File: config.mk
export PLATFORM = ihp-sg13g2
export DESIGN_NAME = exec_port_arbiter_flat
export DESIGN_NICKNAME = d
export VERILOG_FILES = /design/src/rtl/exec_port_arbiter_if.sv /design/src/rtl/exec_port_arbiter.sv /design/src/flat_wrapper.sv
export SDC_FILE = /design/constraint.sdc
export NUM_CORES = 1
export LEC_CHECK = 0
export BUFFER_PORTS_ARGS = -buffer_cell sg13g2_buf_2
export CORE_AREA = 20 20 164 167
export CTS_CLUSTER_SIZE = 4
export DETAILED_ROUTE_END_ITERATION = 10
export DIE_AREA = 0 0 184 187
export GPL_TIMING_DRIVEN = 0
export SLEW_MARGIN = 0
export SYNTH_ARGS = -nofsm -noshare
export SYNTH_HDL_FRONTEND = slang
export SYNTH_SLANG_ARGS = --single-unit
export TNS_END_PERCENT = 10
File: constraint.sdc
create_clock -name clk -period 3.8 [get_ports clk]
set_input_delay 0.57 -clock clk [delete_from_list [all_inputs] [get_ports clk]]
set_output_delay 0.57 -clock clk [all_outputs]
set_load 0.02 [all_outputs]
File: src/rtl/exec_port_arbiter_if.sv
// Request/grant bundle between the issue buffers, the arbiter and the execution unit.
interface exec_port_arbiter_if #(
    parameter int N_REQ    = 4,
    parameter int ROB_SIZE = 32,
    parameter int LAT_W    = 3
);
    localparam int AW = $clog2(ROB_SIZE);
    localparam int IW = $clog2(N_REQ);

    logic [N_REQ-1:0]            req_valid;
    logic [N_REQ-1:0][AW-1:0]    req_rob_addr;
    logic [N_REQ-1:0][LAT_W-1:0] req_lat;
    logic [N_REQ-1:0]            req_retain;
    logic [AW-1:0]               rob_head;
    logic                        restore;
    logic [AW-1:0]               restore_tail;
    logic                        out_stall;
    logic                        grant_valid;
    logic [IW-1:0]               grant_idx;
    logic [AW-1:0]               grant_rob_addr;
    logic                        busy;

    modport slave (
        input  req_valid, req_rob_addr, req_lat, rob_head, restore, restore_tail, out_stall,
        output req_retain, grant_valid, grant_idx, grant_rob_addr, busy
    );

    modport master (
        output req_valid, req_rob_addr, req_lat, rob_head, restore, restore_tail, out_stall,
        input  req_retain, grant_valid, grant_idx, grant_rob_addr, busy
    );
endinterface

File: src/rtl/exec_port_arbiter.sv
// Oldest-first arbiter sharing one execution port among N_REQ issue buffers,
// with registered grant, multi-cycle occupancy tracking and mispredict kill.
module exec_port_arbiter #(
    parameter int N_REQ    = 4,
    parameter int ROB_SIZE = 32,
    parameter int LAT_W    = 3
) (
    input logic                 clk,
    input logic                 n_rst,
    exec_port_arbiter_if.slave  bus
);
    localparam int AW = $clog2(ROB_SIZE);
    localparam int IW = $clog2(N_REQ);

    typedef enum logic {IDLE, BUSY} state_t;

    state_t                   state, state_next;
    logic [LAT_W-1:0]         busy_cnt, busy_cnt_next;
    logic [AW-1:0]            busy_rob, busy_rob_next;
    logic [N_REQ-1:0][AW-1:0] age;
    logic [N_REQ-1:0]         elig;
    logic                     can_grant;
    logic                     found;
    logic [IW-1:0]            win_idx;
    logic [AW-1:0]            win_age;
    logic [AW-1:0]            win_rob;
    logic [LAT_W-1:0]         win_lat;
    logic                     grant_fire;

    // Window test: offset from head is below the surviving span [head, tail).
    function automatic logic in_win(input logic [AW-1:0] a, input logic [AW-1:0] head,
                                    input logic [AW-1:0] tail);
        logic [AW-1:0] off;
        logic [AW-1:0] span;
        off  = a - head;
        span = tail - head;
        return off < span;
    endfunction

    // Age and eligibility per buffer; flushed entries drop out during a restore.
    always_comb begin
        age  = '0;
        elig = '0;
        for (int unsigned i = 0; i < N_REQ; i++) begin
            age[i]  = bus.req_rob_addr[i] - bus.rob_head;
            elig[i] = bus.req_valid[i] &
                      (~bus.restore | in_win(bus.req_rob_addr[i], bus.rob_head, bus.restore_tail));
        end
    end

    // Oldest eligible buffer wins; strict compare keeps ties at the lowest index.
    always_comb begin
        found   = 1'b0;
        win_idx = '0;
        win_age = '0;
        for (int unsigned i = 0; i < N_REQ; i++) begin
            if (elig[i] && (!found || age[i] < win_age)) begin
                found   = 1'b1;
                win_idx = IW'(i);
                win_age = age[i];
            end
        end
        win_rob    = bus.req_rob_addr[win_idx];
        win_lat    = (bus.req_lat[win_idx] == '0) ? LAT_W'(1) : bus.req_lat[win_idx];
        can_grant  = (state == IDLE) && !bus.out_stall;
        grant_fire = can_grant && found;
    end

    // Only the winner releases its entry; everyone retains while in reset.
    always_comb begin
        bus.req_retain = '1;
        if (n_rst && grant_fire) begin
            bus.req_retain[win_idx] = 1'b0;
        end
    end

    // Grant registers: new grant, else restore kill, else clear unless stalled (hold).
    always_ff @(posedge clk) begin
        if (!n_rst) begin
            bus.grant_valid    <= 1'b0;
            bus.grant_idx      <= '0;
            bus.grant_rob_addr <= '0;
        end else if (grant_fire) begin
            bus.grant_valid    <= 1'b1;
            bus.grant_idx      <= win_idx;
            bus.grant_rob_addr <= win_rob;
        end else if (bus.restore &&
                     !in_win(bus.grant_rob_addr, bus.rob_head, bus.restore_tail)) begin
            bus.grant_valid <= 1'b0;
        end else if (!bus.out_stall) begin
            bus.grant_valid <= 1'b0;
        end
    end

    // Occupancy state register.
    always_ff @(posedge clk) begin
        if (!n_rst) begin
            state    <= IDLE;
            busy_cnt <= '0;
            busy_rob <= '0;
        end else begin
            state    <= state_next;
            busy_cnt <= busy_cnt_next;
            busy_rob <= busy_rob_next;
        end
    end

    // Occupancy next-state: count down L-1 busy cycles, or free early on a kill.
    always_comb begin
        state_next    = state;
        busy_cnt_next = busy_cnt;
        busy_rob_next = busy_rob;
        case (state)
            IDLE: begin
                if (grant_fire && win_lat > LAT_W'(1)) begin
                    state_next    = BUSY;
                    busy_cnt_next = win_lat - LAT_W'(1);
                    busy_rob_next = win_rob;
                end
            end
            BUSY: begin
                if (bus.restore && !in_win(busy_rob, bus.rob_head, bus.restore_tail)) begin
                    state_next    = IDLE;
                    busy_cnt_next = '0;
                end else if (busy_cnt == LAT_W'(1)) begin
                    state_next    = IDLE;
                    busy_cnt_next = '0;
                end else begin
                    busy_cnt_next = busy_cnt - LAT_W'(1);
                end
            end
        endcase
    end

    assign bus.busy = (state == BUSY);
endmodule

File: src/flat_wrapper.sv
// flat-port wrapper written by rule: the top's interface ports become plain ports
module exec_port_arbiter_flat 
#(
    parameter int N_REQ    = 4,
    parameter int ROB_SIZE = 32,
    parameter int LAT_W    = 3
)
  (clk, n_rst, bus_req_valid, bus_req_rob_addr, bus_req_lat, bus_rob_head, bus_restore, bus_restore_tail, bus_out_stall, bus_req_retain, bus_grant_valid, bus_grant_idx, bus_grant_rob_addr, bus_busy);
  exec_port_arbiter_if #(.N_REQ(N_REQ), .ROB_SIZE(ROB_SIZE), .LAT_W(LAT_W)) bus_i ();
  input logic clk;
  input logic n_rst;
  input wire logic [$bits(bus_i.req_valid)-1:0] bus_req_valid;
  input wire logic [$bits(bus_i.req_rob_addr)-1:0] bus_req_rob_addr;
  input wire logic [$bits(bus_i.req_lat)-1:0] bus_req_lat;
  input wire logic [$bits(bus_i.rob_head)-1:0] bus_rob_head;
  input wire logic [$bits(bus_i.restore)-1:0] bus_restore;
  input wire logic [$bits(bus_i.restore_tail)-1:0] bus_restore_tail;
  input wire logic [$bits(bus_i.out_stall)-1:0] bus_out_stall;
  output wire logic [$bits(bus_i.req_retain)-1:0] bus_req_retain;
  output wire logic [$bits(bus_i.grant_valid)-1:0] bus_grant_valid;
  output wire logic [$bits(bus_i.grant_idx)-1:0] bus_grant_idx;
  output wire logic [$bits(bus_i.grant_rob_addr)-1:0] bus_grant_rob_addr;
  output wire logic [$bits(bus_i.busy)-1:0] bus_busy;
  assign bus_i.req_valid = bus_req_valid;
  assign bus_i.req_rob_addr = bus_req_rob_addr;
  assign bus_i.req_lat = bus_req_lat;
  assign bus_i.rob_head = bus_rob_head;
  assign bus_i.restore = bus_restore;
  assign bus_i.restore_tail = bus_restore_tail;
  assign bus_i.out_stall = bus_out_stall;
  assign bus_req_retain = bus_i.req_retain;
  assign bus_grant_valid = bus_i.grant_valid;
  assign bus_grant_idx = bus_i.grant_idx;
  assign bus_grant_rob_addr = bus_i.grant_rob_addr;
  assign bus_busy = bus_i.busy;
  exec_port_arbiter #(.N_REQ(N_REQ), .ROB_SIZE(ROB_SIZE), .LAT_W(LAT_W)) u_core (.clk(clk), .n_rst(n_rst), .bus(bus_i));
endmodule
==> results of run 1 <==
[logic make-up (layout without fill, tap and decap cells)]
| logic type | Yosys count | in the layout | share of synthesized area [%] |
|---|---|---|---|
| xor+xnor | 46 | 46 | 9.96 |
| compound gates | 182 | 182 | 27.8 |
| flops | 17 | 17 | 12.4 |
| buf+inv | 72 | 213 | 8.63 |
| simple gates | 256 | 256 | 33.7 |
| other cells | 1 | 17 | 0.108 |
| mux | 25 | 25 | 7.39 |
[power by group]
group | switching [mW] | internal [mW] | total, mW
combinational | 0.415 | 0.387 | 0.802
sequential | 0.0258 | 0.303 | 0.329
clock | 0.0543 | 0.0992 | 0.154
[worst paths after layout]
check | endpoint | slack (ns) | cells after the start
worst max-delay path | bus_req_retain[1] | -0.08 | 24
worst min-delay path | u_core.bus.grant_valid$_SDFFE_PN0P_ | 0.32 | 2
worst max register to register | u_core.busy_cnt[1]$_SDFFE_PN0P_ | 2.06 | 12
worst min register to register | u_core.bus.grant_valid$_SDFFE_PN0P_ | 0.32 | 2
[worst max-delay path, cell delays in order]
cell	delay, ns
buf_2	0.06
buf_2	0.11
nor2b_2	0.10
a21oi_2	0.13
a221oi_1	0.21
or3_1	0.14
buf_1	0.12
and4_1	0.19
or3_1	0.10
a221oi_1	0.08
buf_2	0.12
buf_8	0.09
nor3_2	0.19
nor3_1	0.08
nor4_1	0.15
a221oi_1	0.11
buf_2	0.12
buf_8	0.08
o21ai_1	0.10
a21o_2	0.12
buf_8	0.08
nand2_2	0.05
or2_1	0.12
buf_8	0.08
[final cells by class]
| type | instances | area, sq um | share of cell area (%) |
|---|---|---|---|
| repair buffers | 134 | 1400 | 16.4 |
| clock inverters | 3 | 16.3 | 0.192 |
| flip-flops and latches | 17 | 833 | 9.79 |
| plain buffers | 43 | 484 | 5.69 |
| multi-input cells | 509 | 5390 | 63.3 |
| tie cells | 17 | 123 | 1.45 |
| inverters | 28 | 152 | 1.79 |
| clock buffers | 5 | 118 | 1.39 |
[placed cells by master, fill, tap and decap left out, drive strengths merged]
master,instances
a221oi,21
nand2,45
nor2,61
and2,9
xnor2,33
or2,8
mux4,2
a21o,15
xor2,13
nor2b,29
or4,2
a21oi,59
nor3,21
a22oi,16
mux2,23
inv,31
tiehi,17
and4,1
nand3b,5
nand2b,39
nand4,10
buf,182
or3,8
nand3,15
o21ai,71
dfrbpq,17
nor4,3
[metal layers]
metal	track usage (%)	up-vias
Metal1	-	2404
Metal2	18.8	2155
Metal3	10.5	148
Metal4	0.0538	0
Metal5	0	-
[state kept, by name (all words and copies together), names as in the netlist]
name,cells
u_core.bus.grant_idx,2
u_core.bus.busy,1
u_core.bus.grant_valid,1
u_core.bus.grant_rob_addr,5
u_core.busy_rob,5
u_core.busy_cnt,3
[what timing repair did]
action                                 CTS  global route
cloned                                   0             0
pin swaps                               34            21
gates resized for setup                 67            11
endpoints found under the hold margin    0             0
setup buffers                           54             6
setup endpoints to repair               20            16
[through the flow]
stage                     worst slack [ns]  setup TNS [ns]
final                              -0.0776          -0.262
after detailed placement             -1.17          -14.90
after global placement              -0.335           -1.15
after floorplan                      0.260               0
after global routing                -0.302           -3.12
after CTS                          0.00200               0
==> results.md, run 1 <==
- The run finished, with violations left.
- The final reports fail on negative setup slack.
- The number of placed instances, taps included is 693.
- The top cell type by area accounts for 12.4% of the synthesized area.
- The initial antenna violation count is 0.
- The most frequent cell after synthesis is o21ai_1.
- The post-synthesis instance area is 6700 sq um.
- The transition time at the pin with the least slew margin is 0.274 ns.
- The number of nets in the layout is 805.
- The number of standard cells after synthesis is 599.
- The weighted congestion at the end of routability-driven global placement is 0.487.
- Ranked by instance count, the synthesized netlist is headed by 71 x o21ai_1, 58 x nor2_1, 57 x a21oi_1.
- In this run, post-CTS hold repair placed 0 buffers.
- The first global-routing pass estimated 28.4 mm of wire.
- The DRC violation count after routing is 0.
- The standard cell area after detailed placement is 7470 sq um.
- In this run the standard cell core region covers 20600 sq um.
- The total global routing overflow is 0.
- The routed via count divided by cell count is 6.23.
- From synthesis to final layout, the design area changed by 26.9%.
- The number of maximum-capacitance violations is 0.
- Of all cell types, the one taking the most synthesized area is dfrbpq_1.
- The global routing usage summed across all routing layers is 7.07%.
- The final route contains 4707 vias.
- The die is 184 microns wide.
- The synthesized netlist contains 36 unique library cells.
- The main flop type after synthesis is dfrbpq_1.
- The H-tree depth is 2.
- STA classifies the critical path endpoint as an output port.
- From bottom edge to top edge, the die measures 187 microns.
- Detailed placement finished with a half-perimeter wire length of 14.7 mm.
- By area the synthesized netlist is led by dfrbpq_1 12%, o21ai_1 9.6%, a21oi_1 7.7%.
- Measured against its own limit, the worst slew margin works out to 89.1%.
- The TritonCTS clock tree is done.
- The clock transition at the register clock pins on the worst setup and hold paths after CTS is 0.02 ns.
- The maximum number of pins on one net before global-route repair is 9.
- The initial cell density of the core is 32.5%.
- At the worst endpoint, the required time is 3.23 ns.
- The areal power density over the cells is 151 nW/um^2.
- Dividing the detail-routed wire length by the instance count gives 24.3 microns.
- The number of buffers on the longest clock path is 2.
- The sum of routed wire length over all layers is 18.4 mm.
- The worst setup path is launched from an input pin.
- Buffers placed on the I/O ports in this run total 48.
- The sequential area share after synthesis is 12.4%.
- The final standard cell area without fillers is 8510 sq um.
- The die covers 34400 sq um.
- The critical path launch point is bus_req_rob_addr[5].
- In this run the count of I/O pins placed on the die edge is 63.
- After layout, the worst setup slack is -0.0776 ns.
- Routed signal wires occupy layers up through Metal4.
- The arrival time of the worst setup path is 3.31 ns.
- In this run, synthesis produced a sequential element count of 17.
- The average instance in the mapped netlist occupies 11.2 sq um.
- The routed design could run at a clock period as short as 3.88 ns.
- The max-fanout violation count is 0.
- The type of the most critical hold path is reg -> reg.
- The wire length on Metal2 is 9.83 mm.
- The overall power after layout is 1.28 mW.
- The final cycle utilization of the critical path is 102%.
- Clock latency on the worst-skew pair, taken at its later pin, is 0.14 ns.
- The total count of hold-check failures in the final report is 0.
- The DRC violation total after the first TritonRoute iteration is 346.
- The detailed-routed wire length on Metal4 is 793 microns.
- The via count of the first global-routing pass is 4613.
- The number of placement rows is 38.
- The routed design uses 7.78 mm of Metal3 wire.
- The flow inserted 0 tap cells.
- The layout cell share with drive strength beyond 1 is 17.2%.
- The clock drives 17 sinks.
- The filler-free cell count of the finished design is 756.
- Hold is met by 0.316 ns.
- The worst setup path is of the in -> out kind.
- The worst supply voltage drop on vdd is 1770 uV.
- The filler cells instantiated in the layout total 1377.
- The startpoint of the tightest hold check path is u_core.bus.grant_valid$_SDFFE_PN0P_.
- The maximum fanout count along the critical path is 8.
- The remaining antenna violation count is 0.
- The worst clock skew on the final layout is 0.00423 ns.
- The startpoint identified for the worst register-to-register timing path is u_core.busy_rob[0]$_SDFFE_PN0P_.
- For this run, the top clock speed supported by timing is 258 MHz.
- The repair_antennas step left the layout with diodes totalling 0.
- The detailed-routing iteration count for the pre-antenna-repair pass is 4.
- The clock root buffer is buf_8.
- Setup repair after global routing could not meet its margin everywhere.
- In this run the static leakage power is 794 nW.
- The core utilization of the finished layout is 41.3%.
- The max-slew violation count is 0.
- For this run, the number of Yosys warnings is 1.
- Setup violations remaining at the end of the flow were counted as 7.
- The number of clock buffers added by TritonCTS is 5.
Power figures use the tool's default switching activity.
==> run 2: changes to the inputs <==
Settings changed: BUFFER_PORTS_ARGS -buffer_cell sg13g2_buf_2 to -buffer_cell sg13g2_buf_1, PLACE_DENSITY set to 0.53.
==> results.md, run 2 (same netlist as run 1, synthesis figures left out) <==
- The Metal4 usage is 0%.
- The maximum fanout count along the critical path is 6.
- On the final layout, the worst clock skew is 0.00148 ns.
- The detailed-routing iteration count for the pre-antenna-repair pass is 5.
- In this run the count of I/O pins placed on the die edge is 63.
- The DRC violation total after the first TritonRoute iteration is 398.
- The via count of the first global-routing pass was 4431.
- In the global route stage, Metal3 resource usage came out at 11.0%.
- The count of input and output buffers is 48.
- The core utilization of the finished layout is 40.7%.
- For the worst setup path, the data arrival time is 3.39 ns.
- The nature of the critical path startpoint is an input pin.
- The repair_antennas step left the layout with diodes totalling 0.
- The routed via count divided by cell count is 6.21.
- The core region is 20600 sq um.
- The largest registers in the layout are u_core.bus.grant_rob_addr x5, u_core.busy_rob x5, u_core.busy_cnt x3.
- The library cell used most frequently in the layout, excluding fill and tap cells, is buf_1.
- The maximum cell stage delay along the critical path is 0.24 ns.
- For this run, the top clock speed supported by timing is 253 MHz.
- The hold slack is 0.303 ns.
- The transition time at the pin with the least slew margin is 0.270 ns.
- The average wire per standard cell is 25.7 microns.
- The area overhead of the layout relative to synthesis is 25.1%.
- The time the worst path needs with I/O delays and setup is 3.96 ns.
- After detailed routing, the number of remaining DRC violations is 0.
- Walking the worst path, the cells encountered are buf_16 > buf_8 > nor2b_2 > o21ai_1 > buf_2 > xor2_1 > nand3_1 > a221oi_1 > or3_1 > a221oi_1 > buf_2 > buf_8 > nor3_2 > nor3_1 > nor4_1 > a221oi_1 > buf_2 > buf_8 > o21ai_1 > a21o_2 > buf_8 > nand2_2 > or2_1 > buf_8.
- Leaving out fill and tap cells, the most frequent cells in the layout are 111 x buf_1, 71 x o21ai_1, 55 x nor2_1.
- The weighted congestion at the end of routability-driven global placement is 0.499.
- The slowest library cell on the worst path is a221oi_1.
- The design received a total of 0 well taps at floorplan.
- The H-tree depth is 2.
- The critical path data required time is 3.23 ns.
- The minimum setup slack among reg-to-reg paths is 1.98 ns.
- The tightest min-delay check is of the reg -> reg type.
- The post-layout worst setup margin is -0.160 ns.
- Metal2 is the most crowded layer.
- By instance count, the cell type seen most on the critical path is buf_8.
- The final cycle utilization of the critical path is 104%.
- After clock tree synthesis, the clock-pin slew on the worst setup and hold paths is 0.03 ns.
- In the final design database the tool counted 796 nets.
- The first global-routing pass estimated 28.7 mm of wire.
- The number of maximum-capacitance violations is 0.
- Once detail routing completed, the nets flagged for antenna violations numbered 0.
- The initial cell density of the core is 32.5%.
- The critical path is of the in -> out type.
- The layout cell share with drive strength beyond 1 is 12.7%.
- Entering global routing, the biggest net connects 9 pins.
- The leakage component of the power is 796 nW.
- The global routing usage summed across all routing layers is 7.18%.
- Global routing finished with a remaining overflow of 0.
- The clock drives 17 sinks.
- The total count of hold-check failures in the final report is 0.
- Setup violations remaining at the end of the flow were counted as 4.
- The max-slew violation count was 0.
- The clock latency reported for the late side of the worst-skew pair is 0.14 ns.
- The max-fanout violation count is 0.
- The floorplan has 38 rows.
- For this block, the via count after detailed routing is 4636.
- Setup repair after global routing could not meet its margin everywhere.
- The worst relative slew slack is 89.2%.
- The number of buffers on the longest clock path is 2.
- The checks that failed: negative setup slack.
- The TritonCTS clock tree is done.
- The die is 187 microns tall.
- Counting the fill cells in the layout gives 1398.
- The area of the die is 34400 sq um.
- Global routing used 18.7% of the available Metal2 tracks.
- Summed over all layers, the routed wires come to 19.2 mm.
- Power spread over the standard cell area amounts to 152 nW/um^2.
- CTS placed an instance of buf_8 at the clock tree root.
- Once detailed placement completed, the half-perimeter wirelength came to 15.6 mm.
- The number of clock buffers added by TritonCTS is 5.
- The initial antenna violation count is 0.
- The run finished, with violations left.
- The nature of the critical path endpoint is an output port.
- Across the VDD grid, the largest voltage drop is 2000 uV.
- The horizontal die dimension is 184 microns.
## run 2: where the power goes
part | total, mW | internal (mW) | switching [mW]
clock | 0.154 | 0.0992 | 0.0540
combinational | 0.795 | 0.377 | 0.418
sequential | 0.328 | 0.303 | 0.0252
## run 2: through the flow
stage / TNS, ns / total power [mW] / cell area, sq um / setup slack, ns / instances
floorplan: 0 / 0.834 / 6820 / 0.260 / 615
global placement: -1.62 / 0.974 / 7170 / -0.382 / 663
detailed placement: -17.71 / 1.00 / 7390 / -1.29 / 693
CTS: -0.326 / 1.24 / 8140 / -0.0896 / 732
global route: -2.03 / 1.37 / 8380 / -0.336 / 747
finish: -0.521 / 1.28 / 8380 / -0.160 / 747
## run 2: path summary, 6_finish.rpt
kind / endpoint / cells after the start / startpoint
setup reg to reg: u_core.busy_cnt[1]$_SDFFE_PN0P_ / 12 / u_core.busy_rob[0]$_SDFFE_PN0P_
hold reg to reg: u_core.bus.grant_valid$_SDFFE_PN0P_ / 2 / u_core.bus.grant_valid$_SDFFE_PN0P_
setup / recovery: bus_req_retain[1] / 24 / bus_rob_head[1]
hold / removal: u_core.bus.grant_valid$_SDFFE_PN0P_ / 2 / u_core.bus.grant_valid$_SDFFE_PN0P_
## run 2: routing by layer
layer,vias to the layer above,wire [microns],share of wire [%]
Metal5,-,0,0
Metal4,0,699,3.6
Metal3,119,8140,42
Metal2,2127,10300,54
Metal1,2390,-,-
## run 2: area by class of cell
| class | count | area (sq um) | share of cell area [%] |
|---|---|---|---|
| tie cells | 17 | 123 | 1.47 |
| clock buffers | 5 | 118 | 1.41 |
| flip-flops and latches | 17 | 833 | 9.93 |
| inverters | 28 | 152 | 1.82 |
| clock inverters | 3 | 16.3 | 0.195 |
| repair buffers | 125 | 1280 | 15.3 |
| multi-input cells | 509 | 5390 | 64.2 |
| plain buffers | 43 | 475 | 5.67 |
## run 2: timing repair
item	4_1_cts	5_1_grt
resized for setup	61	27
pin swaps	31	28
hold buffers	0	0
endpoints found under the setup margin	20	17
setup buffers	32	16
## run 2: worst max-delay path: cells and delay by family
kind | cells | cell delay [ns]
xor+xnor | 1 | 0.16
buf+inv | 9 | 0.82
compound gates | 6 | 0.82
simple gates | 8 | 0.99
==> run 3: changes to the inputs <==
--- a/config.mk
+++ b/config.mk
@@ -7,10 +7,11 @@
 export LEC_CHECK = 0
 export BUFFER_PORTS_ARGS = -buffer_cell sg13g2_buf_1
-export CORE_AREA = 20 20 164 167
+export CORE_AREA = 20 20 171 174
 export CTS_CLUSTER_SIZE = 4
 export DETAILED_ROUTE_END_ITERATION = 10
-export DIE_AREA = 0 0 184 187
+export DIE_AREA = 0 0 191 194
 export GPL_TIMING_DRIVEN = 0
-export PLACE_DENSITY = 0.53
+export PLACE_DENSITY = 0.5
+export SETUP_SLACK_MARGIN = 0.2
 export SLEW_MARGIN = 0
 export SYNTH_ARGS = -nofsm -noshare
==> constraint.sdc (replaced) <==
create_clock -name clk -period 3.8 [get_ports clk]
set_input_delay 0.38 -clock clk [delete_from_list [all_inputs] [get_ports clk]]
set_output_delay 0.38 -clock clk [all_outputs]
set_load 0.02 [all_outputs]
==> results.md, run 3 (same netlist as run 1, synthesis figures left out) <==
- The nature of the critical path startpoint is an input pin.
- The arrival time of the worst setup path is 3.28 ns.
- The leakage component of the power is 939 nW.
- The total count of hold-check failures in the final report came to 0.
- The initial antenna violation count is 0.
- The I/O pin total is 63.
- The die is 191 microns wide.
- The total of hold buffers inserted after clock tree synthesis is 0.
- The critical path data required time is 3.42 ns.
- The top cell types in the final layout, fill and taps aside, are 119 x buf_1, 71 x o21ai_1, 57 x nor2_1.
- For this run, the post-layout net count is 792.
- The worst supply voltage drop on vdd is 2530 uV.
- Combinational logic is responsible for 61.3% of the overall power.
- For this run, the slowest stage of the critical path takes 0.17 ns.
- The detailed-routed wire length on Metal4 is 639 microns.
- Timing would allow up to 273 MHz.
- The clock latency reported for the late side of the worst-skew pair is 0.14 ns.
- The max-slew violation count is 0.
- In this run the remaining antenna-violating nets after routing total 0.
- The DRC violation total after the first TritonRoute iteration is 269.
- The routed via count divided by cell count is 6.22.
- The total global routing overflow is 0.
- The flow ran to the end, and the final reports show no timing, DRC or antenna violations.
- The die height is 194 microns.
- The maximum number of pins on one net before global-route repair is 9.
- The number of cells on the worst reg-to-reg path is 12.
- The number of buffers on the longest clock path is 2.
- The layout cell share with drive strength beyond 1 is 10.2%.
- The maximum fanout count along the critical path is 8.
- STA classifies the critical path endpoint as an output port.
- The area of the die is 37100 sq um.
- The cell seen most often among critical-path stages is buf_8.
- The slowest library cell on the worst path is a221oi_1.
- The worst clock skew on the final layout is 0.00309 ns.
- Global routing consumed, over all layers together, 6.88% of the routing resources.
- The time the worst path needs with I/O delays and setup is 3.66 ns.
- The standard cell area after detailed placement is 7390 sq um.
- Across all layers, the routed design uses 4623 vias.
- The via count of the first global-routing pass is 4504.
- The cell depth of the worst hold path is 2.
- The clock sink count is 17.
- The total internal power is 0.761 mW.
- The type of the most critical hold path is reg -> reg.
- The share of total power in sequential cells is 26.3%.
- Total power for the finished layout comes to 1.25 mW.
- The worst relative slew slack is 88.4%.
- The number of placement rows is 40.
- The proportion of total power due to net switching is 39.0%.
- Max-cap violations in this run came to 0.
- The routed wire length on Metal3 is 8.38 mm.
- The final cycle utilization of the critical path is 96.2%.
- The H-tree depth is 2.
- In this run the power density over the cells is 151 nW/um^2.
- The tree is rooted in a buf_8.
- The detailed-routing iteration count for the pre-antenna-repair pass is 5.
- The minimum setup slack among reg-to-reg paths is 2.03 ns.
- The clock network is responsible for 12.4% of the overall power.
- Setup repair after global routing could not meet its margin everywhere.
- The average wire per standard cell is 26.2 microns.
- The number of well taps is 0.
- The initial utilization of the core area, before any placement, comes to 29.4%.
- The leading cell type in the layout, fill and taps excluded is buf_1.
- The weighted congestion at the end of routability-driven global placement is 0.504.
- The area inside the core boundary is 22800 sq um.
- In the final routing, the length of wire on Metal2 measures 10.5 mm.
- The reg-to-reg endpoint is u_core.busy_cnt[1]$_SDFFE_PN0P_.
- The wire length of the first global-routing pass is 29.4 mm.
- TritonCTS built the clock tree.
- Clock-pin slew was measured on the worst setup and hold paths at 0.02 ns.
- TritonCTS created 5 clock buffers.
- The reg-to-reg critical path startpoint is u_core.busy_rob[0]$_SDFFE_PN0P_.
- In this run the most critical hold path is launched from u_core.bus.grant_valid$_SDFFE_PN0P_.
- 0 antenna diodes ended up in the layout.
- The critical path is of the in -> out type.
- The HPWL after detailed placement is 16.0 mm.
- The largest registers in the layout are u_core.bus.grant_rob_addr x5, u_core.busy_rob x5, u_core.busy_cnt x3.
- The count of input and output buffers is 48.
- In the routed design, unresolved DRC markers number 0.
- The path with the worst hold slack has its endpoint at u_core.bus.grant_valid$_SDFFE_PN0P_.
- The analysis attributes to net switching a power of 0.488 mW.
- The transition time at the pin with the least slew margin is 0.291 ns.
- The final standard cell area without fillers is 8250 sq um.
- The sum of routed wire length over all layers is 19.5 mm.
- Setup violations remaining at the end of the flow were counted as 0.
- The max-fanout violation count is 0.
- The area overhead of the layout relative to synthesis is 23.1%.
==> run 3: final cells by class <==
type | count | area [sq um]
Tie cell | 17 | 123
Buffer | 44 | 494
Clock buffer | 5 | 118
Timing Repair Buffer | 120 | 1160
Multi-Input combinational cell | 509 | 5350
Inverter | 28 | 152
Clock inverter | 3 | 16.3
Sequential cell | 17 | 833
Fill cell | 1558 | 14500
==> run 3: worst max path at each step <==
stage,start,endpoint,slack [ns],cells after the start
6_report,bus_rob_head[1],bus_req_retain[1],0.14,29
3_5_place_dp,bus_rob_head[1],bus_req_retain[1],-0.91,27
2_1_floorplan,bus_rob_head[0],bus_req_retain[0],0.64,18
3_3_place_gp,bus_rob_head[1],bus_req_retain[1],-0.0005,22
5_1_grt,bus_rob_head[1],bus_req_retain[1],-0.08,30
4_1_cts,bus_rob_head[1],bus_req_retain[2],0.20,30
==> run 3: metal layers <==
layer   track usage [%]  part of all wire, %  vias to the layer above
Metal3             10.6                   43                      124
Metal5                0                    0                        -
Metal2             17.8                   54                     2125
Metal1                -                    -                     2374
Metal4                0                  3.3                        0
==> run 3: power by group through the flow <==
stage | clock, mW | combinational (mW) | sequential, mW
6_report | 0.155 | 0.766 | 0.329
5_1_grt | 0.168 | 0.843 | 0.333
4_1_cts | 0.160 | 0.741 | 0.329
3_5_place_dp | 0 | 0.675 | 0.331
3_3_place_gp | 0 | 0.649 | 0.329
2_1_floorplan | 0 | 0.500 | 0.334
==> run 3: stage by stage <==
| stage | hold slack, ns | util, % | instances | TNS (ns) | setup WS, ns |
|---|---|---|---|---|---|
| final | 0.317 | 36.2 | 743 | 0 | 0.144 |
| after global routing | 0.331 | 36.2 | 743 | -0.329 | -0.0841 |
| after CTS | 0.319 | 35.2 | 731 | 0 | 0.200 |
| after detailed placement | 0.311 | 32.4 | 693 | -12.59 | -0.909 |
| after global placement | 0.300 | 31.5 | 663 | -0.000483 | -0.000483 |
| after floorplan | 0.307 | - | 615 | 0 | 0.640 |
==> run 3: critical path, delay by kind of cell <==
| family | cells | cell delay [ns] |
|---|---|---|
| compound gates | 7 | 0.99 |
| xor+xnor | 1 | 0.11 |
| buf+inv | 14 | 1.31 |
| simple gates | 7 | 0.49 |
==> run 3: repair_timing <==
item,4_1_cts,5_1_grt
endpoints found under the setup margin,20,18
pin swaps,16,18
gates cloned,0,0
gates resized for setup,50,17
setup buffers,30,12
